### src/rtl/cpu_pkg.sv
// Shared CPU definitions used by the load/store unit: funct3 codes, LSU state encoding
// and the upper bound on memory latency.
package cpu_pkg;

  localparam logic [2:0] F3_B  = 3'b000;
  localparam logic [2:0] F3_H  = 3'b001;
  localparam logic [2:0] F3_W  = 3'b010;
  localparam logic [2:0] F3_BU = 3'b100;
  localparam logic [2:0] F3_HU = 3'b101;

  localparam int unsigned LSU_MAX_LAT = 15;

  typedef enum logic [1:0] {
    StIdle   = 2'b00,
    StRdWait = 2'b01,
    StWrWait = 2'b10,
    StResp   = 2'b11
  } lsu_state_t;

endpackage

### src/rtl/lsu_lane_align.sv
// Combinational byte-lane steering: store masks and shifted write data, load lane
// extraction with sign/zero extension, and misaligned/illegal-funct3 detection.
module lsu_lane_align
  import cpu_pkg::*;
(
  input  logic        i_we,
  input  logic [2:0]  i_funct3,
  input  logic [1:0]  i_off,
  input  logic [31:0] i_wdata,
  input  logic [31:0] i_data_out,
  output logic [3:0]  o_mask,
  output logic [31:0] o_data_in,
  output logic [31:0] o_rdata,
  output logic        o_err
);

  logic [31:0] w_lane;
  logic [31:0] w_wsized;

  always_comb begin
    w_lane   = i_data_out >> {i_off, 3'b000};
    o_err    = 1'b1;
    o_mask   = 4'b0000;
    w_wsized = 32'h0;
    o_rdata  = 32'h0;
    if (i_we) begin
      case (i_funct3)
        F3_B: begin
          o_err    = 1'b0;
          o_mask   = 4'b0001 << i_off;
          w_wsized = {24'h0, i_wdata[7:0]};
        end
        F3_H: begin
          o_err    = i_off[0];
          o_mask   = 4'b0011 << i_off;
          w_wsized = {16'h0, i_wdata[15:0]};
        end
        F3_W: begin
          o_err    = (i_off != 2'b00);
          o_mask   = 4'b1111;
          w_wsized = i_wdata;
        end
        default: ;
      endcase
    end else begin
      case (i_funct3)
        F3_B: begin
          o_err   = 1'b0;
          o_rdata = {{24{w_lane[7]}}, w_lane[7:0]};
        end
        F3_BU: begin
          o_err   = 1'b0;
          o_rdata = {24'h0, w_lane[7:0]};
        end
        F3_H: begin
          o_err   = i_off[0];
          o_rdata = {{16{w_lane[15]}}, w_lane[15:0]};
        end
        F3_HU: begin
          o_err   = i_off[0];
          o_rdata = {16'h0, w_lane[15:0]};
        end
        F3_W: begin
          o_err   = (i_off != 2'b00);
          o_rdata = w_lane;
        end
        default: ;
      endcase
    end
    // Faulting accesses must never drive lanes or return data.
    if (o_err) begin
      o_mask   = 4'b0000;
      o_rdata  = 32'h0;
      w_wsized = 32'h0;
    end
    o_data_in = w_wsized << {i_off, 3'b000};
  end

endmodule

### src/rtl/load_store_unit.sv
// Multi-cycle RV32I load/store unit: accepts one request in idle, holds memory strobes
// for a parametrised latency, then pulses a one-cycle response.
module load_store_unit
  import cpu_pkg::*;
#(
  parameter int unsigned RD_LATENCY = 1,
  parameter int unsigned WR_LATENCY = 1
) (
  input  logic        i_clk,
  input  logic        i_rst,
  input  logic        i_req_valid,
  output logic        o_req_ready,
  input  logic        i_req_we,
  input  logic [2:0]  i_req_funct3,
  input  logic [31:0] i_req_addr,
  input  logic [31:0] i_req_wdata,
  output logic        o_resp_valid,
  output logic [31:0] o_resp_rdata,
  output logic        o_resp_err,
  output logic        o_data_read,
  output logic [3:0]  o_data_write,
  output logic [31:0] o_data_addr,
  output logic [31:0] o_data_in,
  input  logic [31:0] i_data_out
);

  localparam int unsigned MaxLat = (RD_LATENCY > WR_LATENCY) ? RD_LATENCY : WR_LATENCY;
  localparam int unsigned CntW   = $clog2(MaxLat + 1);

  lsu_state_t      r_state;
  logic [CntW-1:0] r_cnt;
  logic [2:0]      r_funct3;
  logic [1:0]      r_off;
  logic            r_we;

  logic        w_accept;
  logic        w_sel_we;
  logic [2:0]  w_sel_funct3;
  logic [1:0]  w_sel_off;
  logic [3:0]  w_mask;
  logic [31:0] w_data_in;
  logic [31:0] w_rdata;
  logic        w_err;

  assign w_accept = i_req_valid & o_req_ready;

  // In idle the aligner classifies the incoming request; afterwards it sees the latched one.
  assign w_sel_we     = (r_state == StIdle) ? i_req_we        : r_we;
  assign w_sel_funct3 = (r_state == StIdle) ? i_req_funct3    : r_funct3;
  assign w_sel_off    = (r_state == StIdle) ? i_req_addr[1:0] : r_off;

  lsu_lane_align u_align (
    .i_we       (w_sel_we),
    .i_funct3   (w_sel_funct3),
    .i_off      (w_sel_off),
    .i_wdata    (i_req_wdata),
    .i_data_out (i_data_out),
    .o_mask     (w_mask),
    .o_data_in  (w_data_in),
    .o_rdata    (w_rdata),
    .o_err      (w_err)
  );

  always_ff @(posedge i_clk) begin
    if (i_rst) begin
      r_state      <= StIdle;
      r_cnt        <= '0;
      r_funct3     <= 3'b000;
      r_off        <= 2'b00;
      r_we         <= 1'b0;
      o_req_ready  <= 1'b1;
      o_resp_valid <= 1'b0;
      o_resp_rdata <= 32'h0;
      o_resp_err   <= 1'b0;
      o_data_read  <= 1'b0;
      o_data_write <= 4'b0000;
      o_data_addr  <= 32'h0;
      o_data_in    <= 32'h0;
    end else begin
      unique case (r_state)
        StIdle: begin
          if (w_accept) begin
            r_funct3    <= i_req_funct3;
            r_off       <= i_req_addr[1:0];
            r_we        <= i_req_we;
            r_cnt       <= '0;
            o_req_ready <= 1'b0;
            if (w_err) begin
              r_state      <= StResp;
              o_resp_valid <= 1'b1;
              o_resp_err   <= 1'b1;
              o_resp_rdata <= 32'h0;
            end else if (i_req_we) begin
              r_state      <= StWrWait;
              o_data_write <= w_mask;
              o_data_in    <= w_data_in;
              o_data_addr  <= {i_req_addr[31:2], 2'b00};
            end else begin
              r_state     <= StRdWait;
              o_data_read <= 1'b1;
              o_data_addr <= {i_req_addr[31:2], 2'b00};
            end
          end
        end
        StRdWait: begin
          if (r_cnt == CntW'(RD_LATENCY - 1)) begin
            r_state      <= StResp;
            o_data_read  <= 1'b0;
            o_resp_valid <= 1'b1;
            o_resp_rdata <= w_rdata;
            o_resp_err   <= 1'b0;
          end else begin
            r_cnt <= r_cnt + 1'b1;
          end
        end
        StWrWait: begin
          if (r_cnt == CntW'(WR_LATENCY - 1)) begin
            r_state      <= StResp;
            o_data_write <= 4'b0000;
            o_data_in    <= 32'h0;
            o_resp_valid <= 1'b1;
            o_resp_rdata <= 32'h0;
            o_resp_err   <= 1'b0;
          end else begin
            r_cnt <= r_cnt + 1'b1;
          end
        end
        StResp: begin
          r_state      <= StIdle;
          o_resp_valid <= 1'b0;
          o_req_ready  <= 1'b1;
        end
        default: r_state <= StIdle;
      endcase
    end
  end

endmodule
### config.mk
export PLATFORM = asap7
export DESIGN_NAME = load_store_unit
export DESIGN_NICKNAME = d
export VERILOG_FILES = /design/src/rtl/cpu_pkg.sv /design/src/rtl/lsu_lane_align.sv /design/src/rtl/load_store_unit.sv
export SDC_FILE = /design/constraint.sdc
export NUM_CORES = 1
export LEC_CHECK = 0
export BUFFER_PORTS_ARGS = -buffer_cell BUFx2_ASAP7_75t_R
export CAP_MARGIN = 20
export CORE_MARGIN = 1.2
export CORE_UTILIZATION = 53
export CORNER = BC
export DETAILED_ROUTE_END_ITERATION = 8
export GPL_TIMING_DRIVEN = 1
export PLACE_DENSITY = 0.95
export SLEW_MARGIN = 20
export SYNTH_ARGS = -nofsm -noshare
export SYNTH_HDL_FRONTEND = slang
export SYNTH_SLANG_ARGS = --single-unit
### constraint.sdc
# times in ps, capacitances in fF
create_clock -name i_clk -period 391 [get_ports i_clk]
set_input_delay 78.2 -clock i_clk [delete_from_list [all_inputs] [get_ports i_clk]]
set_output_delay 78.2 -clock i_clk [all_outputs]
set_load 5 [all_outputs]
# Yosys cells after proc, flatten, opt, wreduce, memory -nomap -nowiden
# Index checks and enable logic that the tools add are counted.
[totals]
regBits = 111
out_inout_bits = 104
word_cells = 103
[op_classes]
addsub = 1
eq_ne = 15
shifts = 4
muxes = 47
bitwise = 2
reduce_logical = 21
[ops]
columns = ["op", "count"]
rows = [
  ["32-bit two-way mux", 11],
  ["32-bit case mux with 3 select lines", 2],
  ["32-bit case mux with 5 select lines", 1],
  ["32-bit case mux with 2 select lines", 1],
  ["32-bit by 5-bit << shifter with 32-bit output", 1],
  ["32-bit by 5-bit right shift with 32-bit output", 1],
  ["4-bit two-way mux", 5],
  ["5-bit AND reduction", 3],
  ["2-bit != test, second input constant", 7],
  ["4-bit case mux with 3 select lines", 1],
  ["1-bit two-way mux", 11],
  ["2-bit two-way mux", 5],
  ["2-bit nonzero test", 5],
  ["1-bit case mux with 3 select lines", 3],
  ["1-bit case mux with 2 select lines", 4],
  ["4-bit case mux with 2 select lines", 1],
  ["2-bit AND reduction", 4],
  ["3-bit == test, second input constant", 2],
  ["2-bit case mux with 3 select lines", 1],
  ["3-bit AND reduction", 2],
  ["2-bit OR reduction", 3],
  ["2-bit == test, second input constant", 2],
  ["4-bit AND reduction", 1],
  ["1-bit by 2-bit << shifter with 4-bit output, first input constant", 1],
  ["12 further kinds", 12],
]

# Depth between registers and ports, before layout
# Gate-level depths: netlist of the first run.
[depth]
depth_word = 12
depth_mapped = 12
depth_no_buf = 7

# By module
# A second synthesis of the first run with hierarchy kept.
[hier_totals]
cells_unflattened = 881
area_unflattened_um2 = 104.028
[modules_own_cells]
columns = ["mod", "instances", "cells_each", "area_per_inst_um2", "seq_area_each_um2"]
rows = [
  ["load_store_unit", 1, 611, 76.355, 32.076],
  ["lsu_lane_align", 1, 270, 27.673, 0.000],
]

# Least setup slack after synthesis of the first run
# OpenSTA, ideal clock, no wires.
[synth_timing]
path_type = "register to register"
startpoint = "reg r_state[1]"
endpoint = "reg o_resp_rdata[15]"
setup_time_ps = 15.0
arrival_ps = 268.8
t_required_ps = 376.0
slack_ps = 107.2
stages_incl_launch_ff = 12
path_buffers = 4
period_less_slack_ps = 283.8
cell_sequence = "DFFHQNx1 NAND2x2 BUFx6f OR3x1 AOI221x1 BUFx3 AO21x1 OA31x2 BUFx3 BUFx3 OAI22x1 AND2x2"
[synth_via]
elab_chain_len = 9
[synth_rtl]
columns = ["item", "line", "source"]
rows = [
  ["start: declaration", "load_store_unit.sv:30", "lsu_state_t r_state;"],
  ["start signal: assignment", "load_store_unit.sv:66", "r_state <= StIdle;"],
  ["start signal: assignment", "load_store_unit.sv:89", "r_state <= StResp;"],
  ["start signal: assignment", "load_store_unit.sv:94", "r_state <= StWrWait;"],
  ["branches (longest 9 deep; another with 32-bit by 5-bit right shift with 32-bit output)", "-", ""],
  ["end signal: assignment", "load_store_unit.sv:110", "o_resp_rdata <= w_rdata;"],
  ["end: declaration", "load_store_unit.sv:18", "output logic [31:0] o_resp_rdata,"],
]
# Parallel ways; which one is timed is not known. The select of a mux whose other input is x is not followed.
# A chain may end at the register's enable or synchronous reset.

# Worst setup path after layout of the first run
[layout_timing]
startpoint = "reg r_state[0]"
endpoint = "reg o_data_in[30]"
[layout_via]
elab_chain_len = 12
[layout_rtl]
columns = ["item", "line", "source"]
rows = [
  ["2-bit logical NOT", "-", ""],
  ["3-bit two-way mux", "load_store_unit.sv:49", "assign w_sel_funct3 = (r_state == StIdle) ? i_req_funct3 : r_funct3;"],
  ["3-bit == test (tied with other cells)", "lsu_lane_align.sv:46", "case (i_funct3)"],
  ["2-bit OR reduction (no source line)", "-", ""],
  ["1-bit case mux with 3 select lines", "lsu_lane_align.sv:46", ""],
  ["1-bit two-way mux", "lsu_lane_align.sv:26", "if (i_we) begin"],
  ["32-bit two-way mux", "lsu_lane_align.sv:71", "if (o_err) begin"],
  ["32-bit by 5-bit << shifter with 32-bit output", "lsu_lane_align.sv:76", "o_data_in = w_wsized << {i_off, 3'b000};"],
  ["32-bit two-way mux", "load_store_unit.sv:93", "end else if (i_req_we) begin"],
  ["32-bit two-way mux", "load_store_unit.sv:88", "if (w_err) begin"],
  ["32-bit two-way mux", "load_store_unit.sv:82", "if (w_accept) begin"],
  ["32-bit case mux with 2 select lines", "load_store_unit.sv:80", "unique case (r_state)"],
  ["end signal: assignment", "load_store_unit.sv:96", "o_data_in <= w_data_in;"],
  ["end: declaration", "load_store_unit.sv:23", "output logic [31:0] o_data_in,"],
]
# Several ways; a longest one is shown, not always the timed one. The select of a mux whose other input is x is not followed.

==> reports/metrics.yaml, run 1 <==
outcome:
  status: "finished, final reports clean"
detailed_routing:
  top_layer: "M6"
  ant_nets: 0
  wl_m4_um: 297
  m2_length_um: 711
  drtIter0Drc: 332
  via_count: 7092
  route.detailed.drc: 0
  wire_per_inst_um: 2.23
  wl_m3_um: 912
  totalWireLength_um: 2060
  vias_per_cell: 7.68
  drtPass1Iterations: 4
die:
  dieArea_um2: 221
  die_h_um: 14.9
  start_util_pct: 54.6
  ios: 207
  die_w_um: 14.9
  std_cell_rows: 45
  design.core.area_um2: 151
yosys:
  syn_inst: 657
  yosysUniqueCellTypes: 36
  synth.cell_area_um2: 82.5
  synth_ff_type: "DFFHQNx1"
  yosysTopAreaCell: "DFFHQNx1"
  synth_area_per_cell_um2: 0.126
  postSynth.asyncResetShare_pct: 0
  seq_area_frac_synth_pct: 38.9
  ys_warn_count: 1
  synth_seq_cells: 110
  ys_top_cells_by_area: "DFFHQNx1 39%, AO32x1 7.6%, OA211x2 6.9%"
  synth_top_area_share_pct: 38.9
hold_path:
  hold_class: "reg -> reg"
  min_to: "o_resp_rdata[24]"
  holdPathStages: 1
  min_from: "o_resp_rdata[24]"
global_routing:
  grt_pass1_wl_um: 3190
  grt_start_max_net_pins: 61
  grt_overflow_total: 0
  grt_pass1_vias: 6317
  grtUsageTotal_pct: 11.0
placed_design:
  place.gp.congestion: 0.599
  hpwl_um: 1590
  port_buffers: 204
  post-place-ws_ps: 51.2
  dp.cells: 910
worst_setup_path:
  end_kind: "register"
  crit_fanout: 24
  crit_family: "simple AND/OR/NAND/NOR gates"
  worst-path-buf-inv: 0
  arrival_ps: 392
  path_class: "reg -> reg"
  rr_worst_depth: 7
  start_kind: "register"
  reg2reg_to: "o_data_in[30]"
  critPathMaxStageDelay_ps: 59
  rr_startpoint: "r_state[0]"
  worstPathCellList: "NAND2x2, NAND2x1, NAND2x1, AND2x2, AND3x1, AO32x1, AO32x1"
  worst_ep_required_time_ps: 433
  rrSetupSlack_ps: 41
  slowest_stage: "DFFHQNx1"
sta:
  finClkSkew_ps: 3.11
  clock.fmax_mhz: 2860
  final-max-slew-violation-count: 0
  worst_pin_slew_ps: 108
  final.min_clock_period_ps: 350
  rsz0062_at_grt: "no"
  final.period_utilization_pct: 89.4
  setup_viol: 0
  relSlewSlack_pct: 66.4
  worst_slack_ps: 41.3
  setup_tns_ps: 0
  hold_viol: 0
final_layout:
  area_growth_pct: 18.8
  nNetsFinal: 934
  final_cells: 924
  drive_gt1_share_pct: 44.2
  fillers: 761
  antenna_cells: 0
cts:
  cts_resized: 0
  cts_inserted_buffers: 9
  cts_sinks: 110
  postCtsSetupBuffers: 0
  cts_tree: "built"
  insertion_delay_ps: 50
  path_clk_slew_ps: 22
  cts_max_path_buffers: 2
  htreeDepth: 3
  cts_hold_buf: 0
  cts_root_buffer: "BUFx4"
pwr:
  cellLeakagePower_nw: 61.0
  total_power_mw: 2.33
  ir_worst_vdd_mv: 5.00
  pwr_density_cell_mw_per_mm2: 23800
flow_run:
  max_cap_viol_count: 0
## worst reg2reg max path, delay by kind of cell, from the launching register on
kind | cells | stage delay (ps)
compound gates | 2 | 56
flops | 1 | 59
simple gates | 5 | 228
## registers in the layout (all words and copies together), names as in the netlist
register	count
o_data_in	32
o_resp_rdata	32
o_data_addr	30
o_data_write	4
r_funct3	3
r_off	2
r_state	2
o_data_read	1
o_req_ready	1
o_resp_err	1
o_resp_valid	1
r_we	1
## kinds of logic after synthesis
group / count (synthesis) / synth area share (%)
AOI/OAI and AO/OA: 231 / 32.8
buffers and inverters: 163 / 11.2
DFF: 110 / 38.9
other: 1 / 0.0530
and+or+nand+nor: 152 / 17.0
## layout make-up
class | instances | area, µm² | share of cell area, %
Timing Repair Buffer | 214 | 15.8 | 16.1
Multi-Input combinational cell | 383 | 41.1 | 42.0
Clock buffer | 11 | 1.11 | 1.13
Clock inverter | 3 | 0.262 | 0.268
Inverter | 111 | 4.86 | 4.96
Sequential cell | 110 | 32.1 | 32.8
Tap cell | 90 | 2.62 | 2.68
Tie cell | 2 | 0.0875 | 0.0893
## Yosys cell counts, drive strengths merged (2+ instances only)
library cell,instances
AO32,54
OR2,5
INV,111
AO22,16
NAND2,50
AOI21,11
OR4,4
AND4,7
NOR2,18
AOI221,2
BUF,52
OA21,46
OAI22,13
AND3,35
OR3,6
NAND3,2
DFFHQN,110
AND2,23
AO21,27
NOR3,2
OA211,49
AO221,7
## placed cells by master (no fill, tap or decap), types with 11 or more instances in the layout
cell      count
AND2x2       23
AND3x1       35
AO21x1       25
AO32x1       54
AOI21x1      11
BUFx2       205
DFFHQNx1    110
INVx1       111
NAND2x1      47
NOR2x1       18
OA211x2      49
OA21x2       46
OAI22x1      13
## worst max path at each step
stage | start | to | slack, ps | cells past startpoint
floorplan | r_state[1] | o_resp_rdata[15] | 107 | 11
finish | r_state[0] | o_data_in[30] | 41 | 7
global route | r_state[0] | o_data_in[29] | 38 | 7
global placement | r_state[0] | o_data_in[27] | 58 | 7
CTS | r_state[0] | o_data_in[30] | 53 | 7
detailed placement | r_state[0] | o_data_in[30] | 51 | 7
## metal layers
layer	track usage (%)	up-vias
M1	-	2661
M2	25.3	3575
M3	19.7	716
M4	3.63	138
M5	5.07	2
M6	0	0
M7	0	-
## where the power goes
part | internal (mW) | switching, mW
clock network | 0.0702 | 0.139
logic | 0.581 | 0.845
registers | 0.614 | 0.0782
total | 1.26 | 1.06
## per-stage QoR
step / utilization (%) / cell area, µm² / hold slack [ps]
after floorplan: - / 82.5 / 34.4
after global placement: 64.0 / 96.6 / 35.1
after detailed placement: 64.0 / 96.6 / 35.4
after CTS: 64.9 / 97.9 / 36.1
after global routing: 64.9 / 97.9 / 37.6
final: 64.9 / 97.9 / 36.0
Power figures use the tool's default switching activity.
==> run 2, diff against run 1 <==
- CORE_ASPECT_RATIO: unset -> 0.6
==> run 2 against run 1 <==
Compared with the run above: worst hold slack improved by 1.2 ps; global-route usage grew 0.32 points; register-to-register slack gained 6 ps; power rose by 1.7%; flip-flop and latch count stayed put; first-iteration DRC count shrank 27%; via count increased by 0.93%; cell area up 0.16%; maximum frequency increased by 1.7%; non-clock buffer count unchanged; clock-buffer cell count decreased by 2; sequential power about the same; critical path type unchanged.
==> reports/metrics.yaml, run 2 (same netlist as run 1, synthesis figures left out) <==
worst_setup_path:
  arrival_ps: 387
  worst_ep_required_time_ps: 434
  path_class: "reg -> reg"
  start_kind: "register"
  rr_startpoint: "r_state[0]"
  rr_worst_depth: 8
  rrSetupSlack_ps: 47
  startpoint: "r_state[0]"
  end_kind: "register"
  crit_fanout: 60
  reg2reg_to: "o_data_addr[3]"
detailed_routing:
  vias_per_cell: 7.90
  route.detailed.drc: 0
  drtPass1Iterations: 4
  wire_per_inst_um: 2.40
  ant_nets: 0
  drtIter0Drc: 243
  via_count: 7158
  totalWireLength_um: 2170
global_routing:
  grt_start_max_net_pins: 61
  grt_overflow_total: 0
  grt_pass1_wl_um: 3280
  grtUsageTotal_pct: 11.3
  grt_pass1_vias: 6280
cts:
  insertion_delay_ps: 51
  cts_hold_buf: 0
  cts_resized: 0
  cts_max_path_buffers: 2
  cts_inserted_buffers: 9
  cts_root_buffer: "BUFx4"
  htreeDepth: 3
  cts_sinks: 110
  path_clk_slew_ps: 30
  cts_tree: "built"
  postCtsSetupBuffers: 0
final_layout:
  final_cell_mix: "204 x BUFx2, 111 x INVx1, 110 x DFFHQNx1"
  nNetsFinal: 934
  drive_gt1_share_pct: 44.4
  final_common_cell: "BUFx2"
  antenna_cells: 0
  area_growth_pct: 19.0
  largest_registers: "o_data_in x32, o_resp_rdata x32, o_data_addr x30"
  final_cells: 906
placed_design:
  port_buffers: 204
  hpwl_um: 1720
  place.gp.congestion: 0.638
  dp.cells: 890
  post-place-ws_ps: 58.4
sta:
  final.period_utilization_pct: 87.9
  worst_slack_ps: 47.1
  final-max-slew-violation-count: 0
  setup_tns_ps: 0
  worst_pin_slew_ps: 111
  finClkSkew_ps: 4.29
  clock.fmax_mhz: 2910
  final.min_clock_period_ps: 344
  relSlewSlack_pct: 65.3
  setup_viol: 0
  hold_viol: 0
  rsz0062_at_grt: "no"
hold_path:
  min_to: "o_resp_rdata[30]"
  min_from: "o_resp_rdata[30]"
  hold_class: "reg -> reg"
  holdPathStages: 1
pwr:
  pwr_density_cell_mw_per_mm2: 24100
  ir_worst_vdd_mv: 8.53
  cellLeakagePower_nw: 61.3
outcome:
  status: "finished, final reports clean"
die:
  ios: 207
  die_h_um: 12.1
  start_util_pct: 54.4
  dieArea_um2: 223
  std_cell_rows: 35
  design.core.area_um2: 152
  die_w_um: 18.5
flow_run:
  max_cap_viol_count: 0
==> run 2: power by group <==
part           total (mW)  switching [mW]  internal (mW)
Clock               0.237           0.164         0.0731
Sequential          0.694          0.0799          0.614
Combinational        1.44           0.857          0.579
Total                2.37            1.10           1.27
==> run 2: worst max-delay path by stage <==
stage                                  end  slack [ps]  cells past startpoint
after global placement       o_data_in[10]          67                      7
after global routing       o_data_addr[29]          42                      8
after CTS                    o_data_in[12]          62                      7
final                       o_data_addr[3]          47                      8
after floorplan           o_resp_rdata[15]         107                     11
after detailed placement  o_resp_rdata[18]          58                      7
==> run 2: cell type report <==
| cell class | count | area (µm²) |
|---|---|---|
| multi-input combinational | 383 | 41.1 |
| inverter | 111 | 4.86 |
| clock inverter | 7 | 1.20 |
| timing repair buffer | 214 | 15.8 |
| tap | 70 | 2.04 |
| sequential | 110 | 32.1 |
| clock buffer | 9 | 0.919 |
| tie | 2 | 0.0875 |
| fill | 754 | 53.5 |
==> run 2: layer usage <==
metal / share of wire, % / vias to the layer above / GRT usage [%] / wire, µm
M7: 0 / - / 0 / 0
M6: 0.046 / 0 / 0 / 1
M5: 7.7 / 4 / 4.94 / 167
M4: 17 / 181 / 5.51 / 377
M3: 39 / 776 / 18.0 / 854
M2: 35 / 3534 / 27.6 / 769
M1: - / 2663 / - / -
==> run 2: critical path, stage by stage, from the launching register on <==
cell      delay, ps
DFFHQNx1         60
NAND2x2          50
NAND2x1          42
AO22x1           41
AND2x2           23
OR4x1            28
BUFx6f           26
NAND2x1          19
OA211x2          22
==> run 2: per-stage QoR <==
stage / utilization [%] / power [mW] / hold WS (ps) / instance area (µm²)
6_report: 64.7 / 2.37 / 37.2 / 98.1
3_3_place_gp: 63.3 / 2.11 / 35.4 / 96.0
4_1_cts: 64.7 / 2.35 / 36.7 / 98.1
5_1_grt: 64.7 / 2.43 / 35.1 / 98.1
2_1_floorplan: - / 1.96 / 34.4 / 82.5
3_5_place_dp: 63.3 / 2.13 / 35.5 / 96.0
